--- src/rtl/dff_rs_reg_n.sv ---
// WIDTH-bit general-purpose state register with synchronous reset/set and an
// opcode-selected next-state function (load, shift/rotate, increment/decrement).
module dff_rs_reg_n #(
   parameter int               WIDTH       = 8,
   parameter logic [WIDTH-1:0] RESET_VALUE = '0,
   parameter logic [WIDTH-1:0] SET_VALUE   = '1
) (
   input  logic             clk,
   input  logic             reset,
   input  logic             set,
   input  logic             en,
   input  logic [2:0]       op,
   input  logic [WIDTH-1:0] d,
   input  logic             sin,
   output logic [WIDTH-1:0] q,
   output logic             sout,
   output logic             co,
   output logic             zero
);

   localparam logic [2:0] OP_HOLD = 3'b000;
   localparam logic [2:0] OP_LOAD = 3'b001;
   localparam logic [2:0] OP_SHL  = 3'b010;
   localparam logic [2:0] OP_SHR  = 3'b011;
   localparam logic [2:0] OP_ROL  = 3'b100;
   localparam logic [2:0] OP_ROR  = 3'b101;
   localparam logic [2:0] OP_INC  = 3'b110;
   localparam logic [2:0] OP_DEC  = 3'b111;

   localparam logic [WIDTH-1:0] ONE = {{(WIDTH-1){1'b0}}, 1'b1};

   logic [WIDTH-1:0] q_next;
   logic             sout_next;
   logic             co_next;

   // Priority: reset > set > enabled op; en=0 leaves everything untouched so
   // op and d are never looked at while the register is idle.
   always_comb begin
      q_next    = q;
      sout_next = sout;
      co_next   = co;
      if (reset) begin
         q_next    = RESET_VALUE;
         sout_next = 1'b0;
         co_next   = 1'b0;
      end else if (set) begin
         q_next    = SET_VALUE;
         sout_next = 1'b0;
         co_next   = 1'b0;
      end else if (en) begin
         case (op)
            OP_HOLD: begin
               q_next    = q;
               sout_next = sout;
               co_next   = co;
            end
            OP_LOAD: begin
               q_next    = d;
               sout_next = 1'b0;
               co_next   = 1'b0;
            end
            OP_SHL: begin
               q_next    = {q[WIDTH-2:0], sin};
               sout_next = q[WIDTH-1];
               co_next   = 1'b0;
            end
            OP_SHR: begin
               q_next    = {sin, q[WIDTH-1:1]};
               sout_next = q[0];
               co_next   = 1'b0;
            end
            OP_ROL: begin
               q_next    = {q[WIDTH-2:0], q[WIDTH-1]};
               sout_next = q[WIDTH-1];
               co_next   = 1'b0;
            end
            OP_ROR: begin
               q_next    = {q[0], q[WIDTH-1:1]};
               sout_next = q[0];
               co_next   = 1'b0;
            end
            OP_INC: begin
               q_next    = q + ONE;
               sout_next = 1'b0;
               co_next   = (q == '1);
            end
            OP_DEC: begin
               q_next    = q - ONE;
               sout_next = 1'b0;
               co_next   = (q == '0);
            end
            default: begin
               q_next    = q;
               sout_next = sout;
               co_next   = co;
            end
         endcase
      end
   end

   always_ff @(posedge clk) begin
      q    <= q_next;
      sout <= sout_next;
      co   <= co_next;
   end

   // Combinational so that zero tracks q on the same cycle.
   assign zero = (q == '0);

endmodule

--- config.mk ---
export PLATFORM = ihp-sg13g2
export DESIGN_NAME = dff_rs_reg_n
export DESIGN_NICKNAME = d
export VERILOG_FILES = /design/src/rtl/dff_rs_reg_n.sv
export SDC_FILE = /design/constraint.sdc
export NUM_CORES = 1
export LEC_CHECK = 0
export BUFFER_PORTS_ARGS = -buffer_cell sg13g2_buf_2
export CELL_PAD_IN_SITES_DETAIL_PLACEMENT = 0
export CELL_PAD_IN_SITES_GLOBAL_PLACEMENT = 2
export CORE_MARGIN = 20
export CORE_UTILIZATION = 34
export CTS_CLUSTER_SIZE = 6
export DETAILED_ROUTE_END_ITERATION = 12
export GPL_TIMING_DRIVEN = 0
export PLACE_DENSITY_LB_ADDON = 0.1
export SLEW_MARGIN = 25
export SYNTH_ARGS = -nofsm -noshare
export SYNTH_HDL_FRONTEND = slang
export SYNTH_SLANG_ARGS = --single-unit
--- constraint.sdc ---
create_clock -name clk -period 1.3 [get_ports clk]
set_input_delay 0 -clock clk [delete_from_list [all_inputs] [get_ports clk]]
set_output_delay 0 -clock clk [all_outputs]
set_load 0.02 [all_outputs]
# --- Word-level counts from Yosys, hierarchy flattened ---
# Cells that the tools add are included.
op_classes:
  add_sub_neg: 2
  eq_ne: 9
  mux: 5
  bitwise: 1
  n_reduce_logical: 10
op_table:
  columns: ["operator", "n"]
  rows:
  - ["one-hot mux 8 bit (7 select lines)", 1]
  - ["two-way mux 8 bit", 2]
  - ["== test 3 bit, second input constant", 4]
  - ["adder 8 x 1 -> 8 bit, second input constant", 1]
  - ["== test 8 bit, second input constant", 1]
  - ["zero test 8 bit", 1]
  - ["subtractor 8 x 1 -> 8 bit, second input constant", 1]
  - ["== test 3 x 2 -> 1 bit, second input constant", 2]
  - ["one-hot mux 1 bit (3 select lines)", 2]
  - ["OR reduction 2 bit", 3]
  - ["OR reduction 5 bit", 1]
  - ["AND reduction 2 bit", 2]
  - ["== test 3 x 1 -> 1 bit, second input constant", 1]
  - ["zero test 3 bit", 1]
  - ["OR reduction 3 bit", 1]
  - ["inequality test 2 bit, second input constant", 1]
  - ["nonzero test 2 bit", 1]
  - ["NOT 1 bit", 1]
totals:
  reg_bits: 10
  word_cells: 30

# --- Depth between registers and ports, before layout ---
# Gate-level depths: netlist of the first run.
logic_depth:
  word_depth: 4
  depth_mapped: 6

# --- Worst setup path after synthesis of the first run ---
# No wires, ideal clock.
synth_path:
  kind: "register to register"
  start: "reg q[0]"
  end: "reg q[7]"
  setup_time_ns: 0.138
  arrival_ns: 1.062
  setup_slack_ns: 0.099
  path_stages_with_launch: 7
  n_path_buf: 1
  synth_period_minus_slack_ns: 1.201
  cell_sequence: "dfrbpq_1 > buf_16 > nand3_1 > nor4_2 > a21oi_2 > a21o_1 > a221oi_1"
synth_via:
  elab_chain_cells: 4
  elab_cells_between_ends: 5
  cone_classes: "add/sub (2); mux (3)"
synth_rtl:
  columns: ["item", "line_no", "text"]
  rows:
  - ["start: declaration", "15", "output logic [WIDTH-1:0] q,"]
  - ["start signal: assignment", "102", "q <= q_next;"]
  - ["adder 8 x 1 -> 8 bit / subtractor 8 x 1 -> 8 bit (equally long branches)", "83, 88", null]
  - ["one-hot mux 8 bit (7 select lines) (*)", "51", "case (op)"]
  - ["two-way mux 8 bit (*)", "50", "end else if (en) begin"]
  - ["two-way mux 8 bit (*)", "46", "end else if (set) begin"]
# Every way passes the cells marked *; elsewhere a longest branch is shown, timed or not. The select of a mux whose other input is x is not followed.
# A chain may end at the register's enable or synchronous reset.

# --- Final worst setup path of the first run ---
layout_path:
  start: "reg q[0]"
  end: "reg q[5]"
# The elaborated chain is that of the path after synthesis.

==> reports/results.ini, run 1 <==
[setup_path]
end_kind = register
path_max_fanout = 8
cp.arrival_ps = 1280
worstRegToRegCells = 9
worstSetupPathType = register to register
regToRegSetupSlack_ps = 70
reg2reg_from = q[0]$_SDFFE_PP0P_
reg2reg_to = q[5]$_SDFFE_PP0P_
cp-start-kind = register
required_ps = 1350

[cts]
clockBufferDepth = 2
cts.clk_slew.worst_paths_ps = 50
clk_latency_ps = 170
cts_max_level = 1
cts_made_buffers = 3
cts_root_buffer = buf_4
cts.sinks = 10
cts_tree = done

[finish]
multiInputGateArea_mm2 = 0.00119
fin_area_mm2 = 0.00232
diodes = 0
regArea_um2 = 492
fillers = 323
syn2layout_area_growth_pct = 26.4
nets = 203
drive_gt1_frac = 0.254

[hold_path]
min-delay-start = set
min_to = sout$_SDFFE_PP0P_
worstHoldPathType = input pin to register
worstHoldPathCells = 4

[sta]
worst_hold_slack_ps = 62.0
period_needed_ps = 1230
finalCritPeriodShare = 0.945
slew_headroom = 0.868
fmax_mhz = 814
rsz0062_at_grt = no
tightest_slew_ps = 331
tns_ps = 0
finalHoldViolations = 0
setup_viol = 0
drv_fanout = 0
skew_ps = 8.75
drv_slew = 0

[yosys]
synth_comb_area_leader = simple AND/OR/NAND/NOR gates
yosysMostFrequentCell = nor2_1
muxShareOfSynthArea = 0.0920
syn_inst = 132
synth_area_per_cell_um2 = 13.9
synth-compound-area-share = 0.178
synth-simple-area-share = 0.346
synth_commonest_cells = 14 x nor2_1, 11 x nand3_1, 10 x dfrbpq_1, 10 x o21ai_1, 8 x a221oi_1
synth_area_leaders = dfrbpq_1 27%, a221oi_1 6.3%, mux2_1 5.9%, nor2_1 5.5%, nand3_1 5.4%
synthesis.area_mm2 = 0.00183
ys_seq_area_frac = 0.267
synth_top_cell_by_area = dfrbpq_1
synth_cell_types = 32
yosys_warnings = 1
ys_ff_latch = 10
synthFlopType = dfrbpq_1
synth.top_cell.area_share = 0.267
synth-xor-area-share = 0.0317

[global_route]
grt_pass1_wl_mm = 7.22
grt_max_degree = 9
grt_usage = 0.0518
use_metal3 = 0.0824
metal2_usage = 0.131
top_usage_layer = Metal2
grt_pass1_vias = 1118
grt_use_metal4 = 0
antenna_found_initial = 0
overflow = 0

[floorplan]
start_util = 0.370
core_area_mm2 = 0.00496
n_tap_cell = 0
chipWidth_um = 113
fp.dieH_um = 113
io_pins = 27
num_rows = 18
die-area_mm2 = 0.0129

[placed_design]
placed_area_mm2 = 0.00220
gp_congestion = 0.470
dp_hpwl_mm = 3.67
port_buffers = 25

[pwr]
peakVddDrop_mv = 1.96
leakage_nw = 173
power_density_mw_per_mm2 = 384

[detailed_routing]
post-route-drc-count = 0
avgViaCountPerCell = 6.02
drt_pass1_iterations = 4
drt_iter0_drc = 65
ant_nets = 0
vias = 1114
post_drt_wl_per_cell_um = 25.2
wl_mm = 4.67

[flow_run]
max-cap-violations = 0

[run_status]
status = complete, no violations

[state kept, by name, indices dropped and copies added, names as in the netlist]
signal	flops
q	8
co	1
sout	1
[where the power goes]
part	total [W]	internal, W	switching (W)
registers	0.000467	0.000445	0.0000213
clock network	0.000160	0.0000849	0.0000754
logic	0.000264	0.000125	0.000139
total	0.000891	0.000655	0.000236
[per-layer routing]
| metal | up-vias | share of wire | routed length [um] |
|---|---|---|---|
| Metal5 | - | 0 | 0 |
| Metal4 | 0 | 0.0086 | 40 |
| Metal3 | 13 | 0.46 | 2170 |
| Metal2 | 505 | 0.53 | 2460 |
| Metal1 | 596 | - | - |
[timing repair]
item / CTS / global route
hold buffers: 2 / 0
setup buffers: 3 / 1
hold endpoints to repair: 2 / 0
resized for setup: 3 / 2
pin swaps: 2 / 2
setup endpoints to repair: 3 / 4
[cell usage in the layout (no fill, tap or decap), types with 5 or more instances in the layout]
cell type	instances
a21oi_1	5
a221oi_1	8
buf_1	12
buf_2	28
buf_4	8
dfrbpq_1	9
inv_1	5
mux2_1	6
nand2_1	7
nand3_1	11
nor2_1	14
nor2b_1	5
nor3_1	7
nor4_1	6
o21ai_1	10
tiehi	10
[per-stage QoR]
step                      setup slack (ps)  std cells  power (W)   util
after floorplan                       99.4        141   0.000639      -
after global placement               -18.2        166   0.000716  0.428
after detailed placement              -199        176   0.000727  0.443
after CTS                             5.35        184   0.000898  0.464
after global routing                  2.66        185   0.000941  0.467
final                                 71.5        185   0.000891  0.467
[worst max-delay path by stage]
| stage | start | to | slack, ps | cells after the start |
|---|---|---|---|---|
| after global placement | q[1]$_SDFFE_PP0P_ | q[7]$_SDFFE_PP0P_ | -20 | 5 |
| after global routing | q[0]$_SDFFE_PP0P_ | co$_SDFFE_PP0P_ | 3 | 8 |
| final | q[0]$_SDFFE_PP0P_ | q[5]$_SDFFE_PP0P_ | 70 | 9 |
| after detailed placement | q[0]$_SDFFE_PP0P_ | q[7]$_SDFFE_PP0P_ | -200 | 7 |
| after floorplan | q[0]$_SDFFE_PP0P_ | q[7]$_SDFFE_PP0P_ | 100 | 6 |
| after CTS | q[0]$_SDFFE_PP0P_ | q[7]$_SDFFE_PP0P_ | 5 | 7 |
[worst max-delay path, cell delays in order (launching register included)]
cell and delay, ps:
dfrbpq_2 210, buf_16 80, buf_4 100, nand3_1 110, buf_1 100, buf_1 90, nor3_1 160, o21ai_1 90
a21oi_1 90, nor4_1 60
[cell type report]
type,count,area share
plain buffers,7,0.0524
clock buffers,3,0.0188
inverters,5,0.0117
multi-input cells,109,0.514
flip-flops and latches,10,0.212
tie cells,10,0.0313
repair buffers,41,0.160
[logic make-up after synthesis]
logic type	Yosys count
DFF	10
buffers and inverters	12
and+or+nand+nor	67
muxes	9
xor gates and xnor gates	4
other	1
AOI/OAI and AO/OA	29
Power figures use the tool's default switching activity.
==> run 2, diff against run 1 <==
RECOVER_POWER = 50   (was default)
==> reports/results.ini, run 2 (synthesized netlist as in run 1, its figures left out) <==
[pwr]
peakVddDrop_mv = 1.83  ; was 1.96 mV
total_power_w = 0.000885  ; was 0.000891 W
power_density_mw_per_mm2 = 384  ; about the same
leakage_nw = 173  ; about the same

[finish]
fin_cells = 185  ; unchanged
multiInputGateArea_mm2 = 0.00119  ; unchanged
diodes = 0  ; unchanged
final_util = 0.464  ; was 0.467
drive_gt1_frac = 0.205  ; was 0.254
largest_register_ffs = 8  ; unchanged
regMostFlops = q  ; unchanged
fillers = 329  ; was 323
mostFrequentLayoutCells = 21 x buf_1, 19 x buf_2, 14 x nor2_1  ; was 28 x buf_2, 14 x nor2_1, 12 x buf_1
mostFrequentLayoutCell = buf_1  ; was buf_2
reg_top3 = q (8), co (1), sout (1)  ; unchanged
syn2layout_area_growth_pct = 25.5  ; was 26.4%
nets = 203  ; unchanged
regArea_um2 = 492  ; unchanged

[sta]
slew_headroom = 0.870  ; was 0.868
setup_viol = 0  ; unchanged
finalHoldViolations = 0  ; unchanged
finalCritPeriodShare = 0.943  ; was 0.945
period_needed_ps = 1230  ; about the same
drv_slew = 0  ; unchanged
rsz0062_at_grt = no  ; unchanged
skew_ps = 7.96  ; was 8.75 ps
tns_ps = 0  ; unchanged
tightest_slew_ps = 326  ; was 331 ps
fmax_mhz = 816  ; was 814 MHz
worst_hold_slack_ps = 60.9  ; was 62.0 ps
drv_fanout = 0  ; unchanged

[cts]
clockBufferDepth = 2  ; unchanged
cts.sinks = 10  ; unchanged
cts.clk_slew.worst_paths_ps = 50  ; about the same
cts_root_buffer = buf_4  ; unchanged
cts_max_level = 1  ; unchanged
cts_tree = done  ; unchanged
cts_made_buffers = 3  ; unchanged
clk_latency_ps = 170  ; about the same

[detailed_routing]
drt_iter0_drc = 69  ; was 65
ant_nets = 0  ; unchanged
wl_metal2_mm = 2.46  ; unchanged
avgViaCountPerCell = 5.91  ; was 6.02
metal4WireLength_um = 52  ; was 40 um
vias = 1094  ; was 1114
drt_pass1_iterations = 4  ; unchanged
post_drt_wl_per_cell_um = 25.1  ; was 25.2 um
wl_mm = 4.64  ; was 4.67 mm
post-route-drc-count = 0  ; unchanged
route.metal3.wl_mm = 2.13  ; was 2.17 mm

[setup_path]
path_max_fanout = 8  ; unchanged
critPathLaunch = q[0]$_SDFFE_PP0P_  ; unchanged
cp_slowest_cell = dfrbpq_2  ; unchanged
end_kind = register  ; unchanged
reg2reg_from = q[0]$_SDFFE_PP0P_  ; unchanged
required_ps = 1350  ; about the same
cp-start-kind = register  ; unchanged
worstRegToRegCells = 9  ; unchanged
worstSetupPathType = register to register  ; unchanged
worstPathCellList = buf_16 > buf_4 > nand3_1 > buf_1 > buf_1 > nor3_1 > o21ai_1 > a21oi_1 > nor4_1  ; unchanged
slowest_delay_ps = 210  ; about the same
cp.arrival_ps = 1280  ; about the same
worst-path-stages = 9  ; unchanged
path_delay_family = buffers and inverters  ; unchanged
path_common_cell = buf_1  ; unchanged
cp_num_buf_inv = 4  ; unchanged

[hold_path]
min-delay-start = set  ; unchanged
worstHoldPathCells = 4  ; unchanged
worstHoldPathType = input pin to register  ; unchanged

[placed_design]
gp_congestion = 0.470  ; unchanged
port_buffers = 25  ; unchanged
dp.cells = 176  ; unchanged
dp_hpwl_mm = 3.67  ; unchanged

[floorplan]
chipWidth_um = 113  ; unchanged
fp.dieH_um = 113  ; unchanged
die-area_mm2 = 0.0129  ; unchanged
start_util = 0.370  ; unchanged
n_tap_cell = 0  ; unchanged
io_pins = 27  ; unchanged
num_rows = 18  ; unchanged
core_area_mm2 = 0.00496  ; unchanged

[global_route]
overflow = 0  ; unchanged
grt_pass1_wl_mm = 7.22  ; unchanged
grt_max_degree = 9  ; unchanged
grt_usage = 0.0518  ; unchanged
antenna_found_initial = 0  ; unchanged
grt_pass1_vias = 1118  ; unchanged

[run_status]
status = complete, no violations  ; unchanged

[flow_run]
max-cap-violations = 0  ; unchanged

run 2: cell types whose count changed in the layout (fill, tap and decap cells not counted):
cell	delta
buf_1	+9
buf_2	-9
run 2: worst paths after layout:
| kind | end | slack (ps) |
|---|---|---|
| max | q[5]$_SDFFE_PP0P_ | 70 |
| min | sout$_SDFFE_PP0P_ | 60 |
| max reg2reg | q[5]$_SDFFE_PP0P_ | 70 |
| min reg2reg | sout$_SDFFE_PP0P_ | 330 |
run 2: metal layers:
metal	share of wire	track usage	vias to the layer above
Metal5	0	0	-
Metal4	0.011	0	0
Metal3	0.46	0.0824	11
Metal2	0.53	0.131	490
Metal1	-	-	593
run 2: tightest hold or removal path, stage by stage:
cell	delay, ps
buf_2	70
nor2_1	50
o21ai_1	40
a21oi_1	30
run 2: stage by stage:
stage	instance area, um2	setup slack [ps]
finish	2300	74.0
global route	2300	4.51
CTS	2300	5.35
detailed placement	2200	-199
global placement	2130	-18.2
floorplan	1900	99.4
run 2: what timing repair did:
item | 4_1_cts | 5_1_grt
endpoints found under the setup margin | 3 | 4
pin swaps | 2 | 2
setup buffers | 3 | 1
endpoints found under the hold margin | 2 | 0
hold buffers | 2 | 0
resized for setup | 3 | 2
run 2: where the power goes:
part | switching, W | internal [W]
clock | 0.0000753 | 0.0000849
combinational | 0.000138 | 0.000120
sequential | 0.0000209 | 0.000445
run 2: final cells by class:
class,count,share of cell area
multi-input cells,109,0.518
clock buffers,3,0.0189
tie cells,10,0.0315
repair buffers,41,0.154
plain buffers,7,0.0528
inverters,5,0.0118
flip-flops and latches,10,0.214
